## src/rtl/adder_arbiter_if.sv

```systemverilog
// Handshake bundle for adder_arbiter: two operand requesters and one result
// consumer. The slave modport is the arbiter's view, master is the
// requesters/consumer side. res_ovf exists only when ADDER_ARBITER_OVF_EN
// is defined.
interface adder_arbiter_if #(
  parameter int WIDTH = 32
);
  logic             req0_valid;
  logic [WIDTH-1:0] req0_a;
  logic [WIDTH-1:0] req0_b;
  logic             req0_ready;
  logic             req1_valid;
  logic [WIDTH-1:0] req1_a;
  logic [WIDTH-1:0] req1_b;
  logic             req1_ready;
  logic             res_valid;
  logic [WIDTH-1:0] res_data;
  logic             res_id;
  logic             res_ready;
`ifdef ADDER_ARBITER_OVF_EN
  logic             res_ovf;
`endif

  modport slave (
    input  req0_valid, req0_a, req0_b,
    input  req1_valid, req1_a, req1_b,
    input  res_ready,
    output req0_ready, req1_ready,
`ifdef ADDER_ARBITER_OVF_EN
    output res_ovf,
`endif
    output res_valid, res_data, res_id
  );

  modport master (
    output req0_valid, req0_a, req0_b,
    output req1_valid, req1_a, req1_b,
    output res_ready,
    input  req0_ready, req1_ready,
`ifdef ADDER_ARBITER_OVF_EN
    input  res_ovf,
`endif
    input  res_valid, res_data, res_id
  );
endinterface

```

## src/rtl/adder_arbiter.sv

```systemverilog
// adder_arbiter: two requesters share one registered adder through a
// round-robin arbiter. Each operation walks IDLE -> EXEC -> RESP, so at most
// one operation is in flight and a new grant only happens back in IDLE.
// Optional feature: define ADDER_ARBITER_OVF_EN to add the registered signed
// overflow flag res_ovf alongside res_data.
module adder_arbiter #(
  parameter int WIDTH = 32
) (
  input  logic            clk,
  input  logic            rst_n,
  adder_arbiter_if.slave  bus
);

  typedef enum logic [1:0] {IDLE, EXEC, RESP} state_t;

  state_t           state_q;
  logic             last_grant_q;
  logic [WIDTH-1:0] a_q;
  logic [WIDTH-1:0] b_q;
  logic             id_q;
  logic             res_valid_q;
  logic [WIDTH-1:0] res_data_q;
  logic             res_id_q;
  logic             grant0;
  logic             grant1;
  logic [WIDTH-1:0] sum_d;
`ifdef ADDER_ARBITER_OVF_EN
  logic             ovf_d;
  logic             res_ovf_q;
`endif

  // Round-robin grant: a lone requester wins; on contention the one that was
  // not granted last wins. Gated by rst_n so nothing is accepted in reset.
  always_comb begin
    grant0 = 1'b0;
    grant1 = 1'b0;
    if (rst_n && state_q == IDLE) begin
      grant0 = bus.req0_valid && (!bus.req1_valid || last_grant_q);
      grant1 = bus.req1_valid && (!bus.req0_valid || !last_grant_q);
    end
  end

  assign bus.req0_ready = grant0;
  assign bus.req1_ready = grant1;

  // The single shared adder; carry-out is dropped.
  assign sum_d = a_q + b_q;

`ifdef ADDER_ARBITER_OVF_EN
  // Signed overflow: operands agree in sign but the sum does not.
  assign ovf_d = (a_q[WIDTH-1] == b_q[WIDTH-1]) && (sum_d[WIDTH-1] != a_q[WIDTH-1]);
`endif

  // Controller: capture on grant, add in EXEC, hold result until consumed.
  always_ff @(posedge clk or negedge rst_n) begin
    if (!rst_n) begin
      state_q      <= IDLE;
      last_grant_q <= 1'b1;
      a_q          <= '0;
      b_q          <= '0;
      id_q         <= 1'b0;
      res_valid_q  <= 1'b0;
      res_data_q   <= '0;
      res_id_q     <= 1'b0;
`ifdef ADDER_ARBITER_OVF_EN
      res_ovf_q    <= 1'b0;
`endif
    end else begin
      case (state_q)
        IDLE: begin
          if (grant0 || grant1) begin
            a_q          <= grant1 ? bus.req1_a : bus.req0_a;
            b_q          <= grant1 ? bus.req1_b : bus.req0_b;
            id_q         <= grant1;
            last_grant_q <= grant1;
            state_q      <= EXEC;
          end
        end
        EXEC: begin
          res_data_q  <= sum_d;
          res_id_q    <= id_q;
          res_valid_q <= 1'b1;
`ifdef ADDER_ARBITER_OVF_EN
          res_ovf_q   <= ovf_d;
`endif
          state_q     <= RESP;
        end
        RESP: begin
          // res_ready is only looked at here, so it is ignored elsewhere.
          if (bus.res_ready) begin
            res_valid_q <= 1'b0;
            state_q     <= IDLE;
          end
        end
        default: state_q <= IDLE;
      endcase
    end
  end

  assign bus.res_valid = res_valid_q;
  assign bus.res_data  = res_data_q;
  assign bus.res_id    = res_id_q;
`ifdef ADDER_ARBITER_OVF_EN
  assign bus.res_ovf   = res_ovf_q;
`endif

endmodule

```

## src/flat_wrapper.sv

```systemverilog
// flat-port wrapper written by rule: the top's interface ports become plain ports
module adder_arbiter_flat 
#(
  parameter int WIDTH = 32
)
  (clk, rst_n, bus_req0_valid, bus_req0_a, bus_req0_b, bus_req1_valid, bus_req1_a, bus_req1_b, bus_res_ready, bus_req0_ready, bus_req1_ready, bus_res_valid, bus_res_data, bus_res_id);
  adder_arbiter_if #(.WIDTH(WIDTH)) bus_i ();
  input  logic clk;
  input  logic rst_n;
  input wire logic [$bits(bus_i.req0_valid)-1:0] bus_req0_valid;
  input wire logic [$bits(bus_i.req0_a)-1:0] bus_req0_a;
  input wire logic [$bits(bus_i.req0_b)-1:0] bus_req0_b;
  input wire logic [$bits(bus_i.req1_valid)-1:0] bus_req1_valid;
  input wire logic [$bits(bus_i.req1_a)-1:0] bus_req1_a;
  input wire logic [$bits(bus_i.req1_b)-1:0] bus_req1_b;
  input wire logic [$bits(bus_i.res_ready)-1:0] bus_res_ready;
  output wire logic [$bits(bus_i.req0_ready)-1:0] bus_req0_ready;
  output wire logic [$bits(bus_i.req1_ready)-1:0] bus_req1_ready;
  output wire logic [$bits(bus_i.res_valid)-1:0] bus_res_valid;
  output wire logic [$bits(bus_i.res_data)-1:0] bus_res_data;
  output wire logic [$bits(bus_i.res_id)-1:0] bus_res_id;
  assign bus_i.req0_valid = bus_req0_valid;
  assign bus_i.req0_a = bus_req0_a;
  assign bus_i.req0_b = bus_req0_b;
  assign bus_i.req1_valid = bus_req1_valid;
  assign bus_i.req1_a = bus_req1_a;
  assign bus_i.req1_b = bus_req1_b;
  assign bus_i.res_ready = bus_res_ready;
  assign bus_req0_ready = bus_i.req0_ready;
  assign bus_req1_ready = bus_i.req1_ready;
  assign bus_res_valid = bus_i.res_valid;
  assign bus_res_data = bus_i.res_data;
  assign bus_res_id = bus_i.res_id;
  adder_arbiter #(.WIDTH(WIDTH)) u_core (.clk(clk), .rst_n(rst_n), .bus(bus_i));
endmodule
```

## config.mk

```make
export PLATFORM = asap7
export DESIGN_NAME = adder_arbiter_flat
export DESIGN_NICKNAME = d
export VERILOG_FILES = /design/src/rtl/adder_arbiter_if.sv /design/src/rtl/adder_arbiter.sv /design/src/flat_wrapper.sv
export SDC_FILE = /design/constraint.sdc
export NUM_CORES = 1
export LEC_CHECK = 0
export BUFFER_PORTS_ARGS = -buffer_cell BUFx2_ASAP7_75t_R
export CAP_MARGIN = 25
export CORE_MARGIN = 1.5
export CORE_UTILIZATION = 40
export CORNER = BC
export CTS_CLUSTER_DIAMETER = 5
export DETAILED_ROUTE_END_ITERATION = 10
export GPL_TIMING_DRIVEN = 0
export PLACE_DENSITY = 0.64
export SYNTH_ARGS = -nofsm -noshare
export SYNTH_HDL_FRONTEND = slang
export SYNTH_SLANG_ARGS = --single-unit
```

## constraint.sdc

```tcl
# times in ps, capacitances in fF
create_clock -name clk -period 250 [get_ports clk]
set_input_delay 75 -clock clk [delete_from_list [all_inputs] [get_ports clk]]
set_output_delay 75 -clock clk [all_outputs]
set_load 3 [all_outputs]
```

==> summary.txt, run 1 <==
Synth
  • Yosys cell types: 41
  • YS warnings: 1
  • Mean Syn Cell Area: 0.133 um2
  • Syn Std Cell Area: 113 um2
  • FF+latch count, synth: 102
  • Ys flop type: DFFASRHQNx1
  • Post-synthesis instance total: 851
  • Async S/R FF share, synth: 100%
  • Register area share after synthesis: 34.3%

Detailed routing
  • WL final: 2880 um
  • Routed M2 length: 1160 um
  • Number of DRC markers in iteration 0: 152
  • M4 routed WL: 297 um
  • WL/cell: 2.24 um
  • Via count: 8929
  • Vias/cell: 6.96
  • WL M3: 1260 um
  • Remaining antenna violation count after routing: 0
  • Drt pass-1 iters: 4
  • DRC Markers: 0

Power
  • Flop pwr share: 22.7%
  • Clk pwr share: 6.1%
  • P_sw: 2.75 mW
  • Pleak: 77.2 nW
  • Combinational power share: 71.2%
  • Sw frac: 42.0%
  • Maximum VDD drop: 9.66 mV
  • Internal power: 3.79 mW
  • Pwr Total: 6.54 mW
  • PwrDens: 46900 nW/um2

Critical path
  • Setup crit start kind: flop
  • Worst EP required: 288 ps
  • Most used cell, CP: OA211x2
  • CP Cell Sequence: INVx1 -> FAx1 -> MAJx2 -> OA211x2 -> BUFx3 -> OR3x1 -> OA211x2 -> OA31x2 -> XNOR2x1 -> OA21x2
  • Worst reg-to-reg setup slack: -10 ps
  • Reg2Reg Capture Point: u_core.bus.res_data[18]$_DFFE_PN0P_
  • CP Capture Type: flop
  • Crit-path max FO: 4
  • Worst R2R Start: u_core.a_q[1]$_DFFE_PN0P_
  • Crit Path Category: reg2reg
  • Crit-path max cell delay: 47 ps
  • Bufs and invs on worst path: 2
  • Cell family with most CP delay: compound AO/OA/AOI/OAI gates
  • R2R depth: 10
  • Crit path DAT: 298 ps
  • CP max-delay cell: DFFASRHQNx1

Floorplanning
  • Die height: 19.8 um
  • Full die area: 392 um2
  • Starting Density: 40.9%
  • Core Area: 276 um2
  • Die Width: 19.8 um
  • # IOs: 169
  • Rows: 61

Finish
  • Nets: 1290
  • Multi-input combinational cell area: 65.9 um2
  • # fillers: 1516
  • ANT cells: 0
  • Fin area: 139 um2
  • Most common cell after layout, fill and taps aside: BUFx2
  • Post-layout util: 50.5%
  • Post-Layout Cell Count: 1283
  • Layout Area Growth over Synthesis: 23.4%
  • Fraction of layout cells with a size suffix above 1: 49.1%
  • Register area: 38.7 um2
  • Commonest cells after routing, fill and taps aside: BUFx2 (195), INVx1 (114), NAND2x1 (106), OA21x2 (103)

CTS
  • TritonCTS clock tree: built
  • CTS max path bufs: 2
  • # hold bufs at CTS: 0
  • Clock latency on the worst-skew pair: 53 ps
  • Clk sinks: 102
  • CTS H-Tree Depth: 3
  • CTS Buf Count: 9
  • Clk root buf: BUFx4
  • Clock transition at the registers of the reported paths: 26 ps

Timing
  • Final min period: 260 ps
  • Final setup vio count: 9
  • Worst-Margin Slew: 59.1 ps
  • Worst hold margin: 11.6 ps
  • Max-slew violations: 0
  • Final WS setup: -9.89 ps
  • Final TNS setup: -49.9 ps
  • RSZ-0062 raised after global routing: yes
  • Final setup skew: 5.84 ps
  • Headroom to the max-slew limit: 81.5%
  • Hold Fails Final Rpt: 0
  • Fmax: 3850 MHz
  • Tcrit/Tclk final: 104%

Hold path
  • Hold Crit Class: in2async

Global routing
  • Grt M2 use: 21.5%
  • GR peak layer: M2
  • Vias in the first global route: 8040
  • Largest net degree at the start of global routing: 30
  • M3 usage: 16.1%
  • GRT Resource Usage Total: 8.77%
  • M4 GRT Util: 2.40%
  • Congestion Overflow GR: 0
  • First-pass GRT wire length: 4310 um

Place
  • Pre-CTS setup slack: -112 ps
  • Cells after DPL: 1245
  • Post-DP Area: 134 um2
  • RD Place Congestion: 0.575
  • Port Buffers: 168
  • DP HPWL: 2340 um

Outcome
  • Failing checks: setup timing
  • Outcome: finished, violations left

Flow run
  • Max Cap Viol: 0
## repair_timing
| item | 4_1_cts | 5_1_grt |
|---|---|---|
| setup endpoints to repair | 80 | 37 |
| gates resized for setup | 23 | 1 |
| gates cloned | 2 | 0 |
| setup buffers | 16 | 10 |
| pin swaps | 14 | 15 |
## flip-flops by register name, indices dropped and copies added, names as in the netlist
| name | cells |
|---|---|
| u_core.state_q | 2 |
| u_core.bus.res_data | 32 |
| u_core.last_grant_q | 1 |
| u_core.a_q | 32 |
| u_core.id_q | 1 |
| u_core.b_q | 32 |
| u_core.bus.res_id | 1 |
| u_core.bus.res_valid | 1 |
## cell families (layout without fill, tap and decap cells)
kind of cell	count (synthesis)	count (layout)	synth area share, %
AOI/OAI and AO/OA	283	283	28.7
xor gates and xnor gates	60	60	8.71
adders and majority gates	18	18	2.16
buffers and inverters	159	368	7.61
DFF	102	102	34.3
other	1	102	0.0388
and+or+nand+nor	228	228	18.5
## synthesized netlist by cell type, types with 9 or more instances
cell | instances | share of area [%]
XOR2x2 | 26 | 3.7
AND2x2 | 28 | 2.2
BUFx2 | 36 | 2.3
INVx1 | 115 | 4.5
NAND2x1 | 107 | 8.3
MAJx2 | 17 | 2.0
OA21x2 | 103 | 9.3
NOR2x1 | 9 | 0.70
XNOR2x2 | 20 | 2.8
AND3x1 | 18 | 1.4
OR2x2 | 24 | 1.9
OR3x1 | 9 | 0.70
OR4x1 | 10 | 0.90
XNOR2x1 | 11 | 1.7
AND4x1 | 13 | 1.2
OAI21x1 | 22 | 2.3
DFFASRHQNx1 | 102 | 34
AO21x1 | 39 | 3.0
OA211x2 | 76 | 7.9
## layer usage
layer	vias up	share of wire, %
M7	-	0
M6	0	0
M5	0	5.6
M4	102	10
M3	554	44
M2	4876	40
M1	3397	-
## power groups by stage
stage	combinational, mW	sequential (mW)	clock, mW
floorplan	3.94	1.45	0
global placement	4.47	1.51	0
detailed placement	4.50	1.51	0
CTS	4.62	1.48	0.404
global route	4.85	1.50	0.422
finish	4.65	1.48	0.399
## worst max-delay path by stage
stage	start	to	slack (ps)	depth (start not counted)
global route	u_core.a_q[1]$_DFFE_PN0P_	u_core.bus.res_data[22]$_DFFE_PN0P_	-15	10
global placement	rst_n	bus_req1_ready	-212	8
finish	u_core.a_q[1]$_DFFE_PN0P_	u_core.bus.res_data[18]$_DFFE_PN0P_	-10	10
detailed placement	rst_n	bus_req1_ready	-112	9
CTS	u_core.state_q[1]$_DFFE_PN0P_	bus_req1_ready	-13	6
floorplan	u_core.b_q[0]$_DFFE_PN0P_	u_core.bus.res_data[20]$_DFFE_PN0P_	-2	9
## final cells by class
type | instances | share of cell area, %
plain buffers | 39 | 2.43
clock buffers | 12 | 1.12
clock inverters | 4 | 0.597
inverters | 115 | 3.63
multi-input cells | 589 | 47.3
flip-flops and latches | 102 | 27.8
well taps | 122 | 2.55
tie cells | 102 | 3.20
repair buffers | 198 | 11.4
Note: power is estimated with default switching activity, not from simulation.
==> inputs of run 2 (changes only) <==
--- a/config.mk
+++ b/config.mk
@@ -14,6 +14,7 @@
 export DETAILED_ROUTE_END_ITERATION = 10
 export GPL_TIMING_DRIVEN = 0
 export PLACE_DENSITY = 0.64
+export RECOVER_POWER = 25
 export SYNTH_ARGS = -nofsm -noshare
 export SYNTH_HDL_FRONTEND = slang
 export SYNTH_SLANG_ARGS = --single-unit
==> summary.txt, run 2 (synthesis results as in run 1) <==
Flow run
  • Max Cap Viol: 0 (unchanged)

Critical path
  • Worst R2R Start: u_core.a_q[1]$_DFFE_PN0P_
  • CP max-delay cell: DFFASRHQNx1
  • Worst EP required: 288 ps (about the same)
  • Most used cell, CP: OA211x2
  • Crit path DAT: 299 ps (about the same)
  • CP Cell Sequence: INVx1 -> FAx1 -> MAJx2 -> OA211x2 -> BUFx3 -> OR3x1 -> OA211x2 -> OA31x2 -> XNOR2x1 -> OA21x2
  • Crit-path max FO: 4 (unchanged)
  • R2R depth: 10 (unchanged)
  • Critical path origin: u_core.a_q[1]$_DFFE_PN0P_
  • Logic depth of the worst setup path including buffers: 10 (unchanged)
  • Cell family with most CP delay: compound AO/OA/AOI/OAI gates
  • Setup crit start kind: flop
  • Bufs and invs on worst path: 2 (unchanged)
  • Reg2Reg Capture Point: u_core.bus.res_data[18]$_DFFE_PN0P_
  • Crit path to: u_core.bus.res_data[18]$_DFFE_PN0P_
  • CP Capture Type: flop
  • Worst reg-to-reg setup slack: -11 ps (about the same)
  • Crit-path max cell delay: 47 ps (about the same)
  • Crit Path Category: reg2reg

Detailed routing
  • WL/cell: 2.25 um (+0.21%)
  • DRC Markers: 0 (unchanged)
  • Via count: 8949 (+0.22%)
  • Number of DRC markers in iteration 0: 166 (+9.2%)
  • Vias/cell: 6.98 (+0.22%)
  • Drt pass-1 iters: 4 (unchanged)
  • Remaining antenna violation count after routing: 0 (unchanged)
  • WL final: 2880 um (+0.21%)

Floorplanning
  • # IOs: 169 (unchanged)
  • Die height: 19.8 um (unchanged)
  • Die Width: 19.8 um (unchanged)
  • Rows: 61 (unchanged)
  • Full die area: 392 um2 (unchanged)
  • Core Area: 276 um2 (unchanged)
  • Starting Density: 40.9% (unchanged)

Outcome
  • Failing checks: setup timing
  • Outcome: finished, violations left

Timing
  • Hold Fails Final Rpt: 0 (unchanged)
  • Fmax: 3830 MHz (-0.35%)
  • Final setup skew: 6.16 ps (+0.320 ps)
  • Headroom to the max-slew limit: 67.5% (-14 points)
  • Worst hold margin: 11.3 ps (-0.314 ps)
  • Final setup vio count: 9 (unchanged)
  • Tcrit/Tclk final: 104% (+0.36 points)
  • RSZ-0062 raised after global routing: yes
  • Max-slew violations: 0 (unchanged)
  • Final WS setup: -10.8 ps (-0.904 ps)
  • Worst-Margin Slew: 104 ps (+44.8 ps)
  • Final min period: 261 ps (+0.904 ps)

Global routing
  • Vias in the first global route: 8040 (unchanged)
  • GRT Resource Usage Total: 8.77% (unchanged)
  • Congestion Overflow GR: 0 (unchanged)
  • First-pass GRT wire length: 4310 um (unchanged)
  • Largest net degree at the start of global routing: 30 (unchanged)

Power
  • PwrDens: 47100 nW/um2 (+0.25%)
  • Pwr Total: 6.54 mW (about the same)
  • Maximum VDD drop: 9.71 mV (+0.60%)
  • Pleak: 76.8 nW (-0.54%)

Finish
  • Fraction of layout cells with a size suffix above 1: 49.1% (unchanged)
  • ANT cells: 0 (unchanged)
  • Commonest cells after routing, fill and taps aside: BUFx2 (198), INVx1 (114), NAND2x1 (106), OA21x2 (103)
  • Nets: 1290 (unchanged)
  • Most common cell after layout, fill and taps aside: BUFx2
  • Layout Area Growth over Synthesis: 23.1%

Place
  • RD Place Congestion: 0.575 (unchanged)
  • DP HPWL: 2340 um (unchanged)
  • Port Buffers: 168 (unchanged)

CTS
  • TritonCTS clock tree: built
  • Clk root buf: BUFx4
  • Clk sinks: 102 (unchanged)
  • CTS Buf Count: 9 (unchanged)
  • CTS H-Tree Depth: 3 (unchanged)
  • CTS max path bufs: 2 (unchanged)
  • Clock transition at the registers of the reported paths: 26 ps (about the same)
  • Clock latency on the worst-skew pair: 54 ps (about the same)

Hold path
  • Hold Crit Class: in2async
-- run 2: cell count changes in the layout (fill, tap and decap cells not counted) --
cell | before | now
BUFx2 | 195 | 198
BUFx16f | 2 | 1
BUFx3 | 30 | 29
BUFx8 | 3 | 2
-- run 2: area by class of cell --
type | instances | area, um2
buffer | 39 | 3.38
clock buffer | 12 | 1.56
clock inverter | 4 | 0.831
fill | 1521 | 137
inverter | 115 | 5.06
multi-input combinational | 589 | 65.9
sequential | 102 | 38.7
tap | 122 | 3.56
tie | 102 | 4.46
timing repair buffer | 198 | 15.5
-- run 2: metal layers --
| layer | GRT usage (%) | routed length (um) | part of all wire [%] | up-vias |
|---|---|---|---|---|
| M1 | - | - | - | 3395 |
| M2 | 21.5 | 1160 | 40 | 4878 |
| M3 | 16.1 | 1270 | 44 | 564 |
| M4 | 2.40 | 297 | 10 | 107 |
| M5 | 3.33 | 156 | 5.4 | 3 |
| M6 | 0 | 0 | 0 | 2 |
| M7 | 0 | 0 | 0 | - |
-- run 2: power by group --
part | leakage [nW] | switching (mW) | internal [mW]
registers | 12.3 | 0.366 | 1.12
clock network | 1.62 | 0.228 | 0.172
logic | 62.9 | 2.15 | 2.50
total | 76.8 | 2.75 | 3.79
-- run 2: worst min-delay path by stage --
| stage | end | slack, ps | depth (start not counted) |
|---|---|---|---|
| after floorplan | u_core.id_q$_DFFE_PN0P_ | 38 | 1 |
| after global placement | u_core.id_q$_DFFE_PN0P_ | 40 | 1 |
| after detailed placement | u_core.id_q$_DFFE_PN0P_ | 40 | 1 |
| after CTS | u_core.b_q[22]$_DFFE_PN0P_ | 10 | 1 |
| after global routing | u_core.b_q[22]$_DFFE_PN0P_ | 8 | 1 |
| final | u_core.b_q[22]$_DFFE_PN0P_ | 11 | 1 |
-- run 2: through the flow --
step,instance area [um2],utilization (%),setup slack [ps],setup TNS (ps),std cells
after global routing,139,50.4,-15.1,-111,1283
after CTS,139,50.4,-13.3,-75.6,1276
after floorplan,117,-,-2.22,-5.57,952
after detailed placement,134,48.7,-112,-5012,1245
after global placement,133,48.3,-212,-11999,1242
final,139,50.4,-10.8,-58.1,1283
-- run 2: worst register-to-register path, delay by kind of cell (launching register included) --
family | cells | stage delay (ps)
AND/OR/NAND/NOR | 1 | 20
AO/OA/AOI/OAI | 4 | 93
adder cells (fa/ha/maj) | 2 | 49
flip-flops | 1 | 47
buffers and inverters | 2 | 30
XOR/XNOR | 1 | 10
-- run 2: repair_timing --
item / 4_1_cts / 5_1_grt
cloned: 2 / 0
setup buffers: 16 / 10
hold endpoints to repair: 0 / 0
setup endpoints to repair: 80 / 37
pin swaps: 14 / 15
resized for setup: 23 / 1
hold buffers: 0 / 0
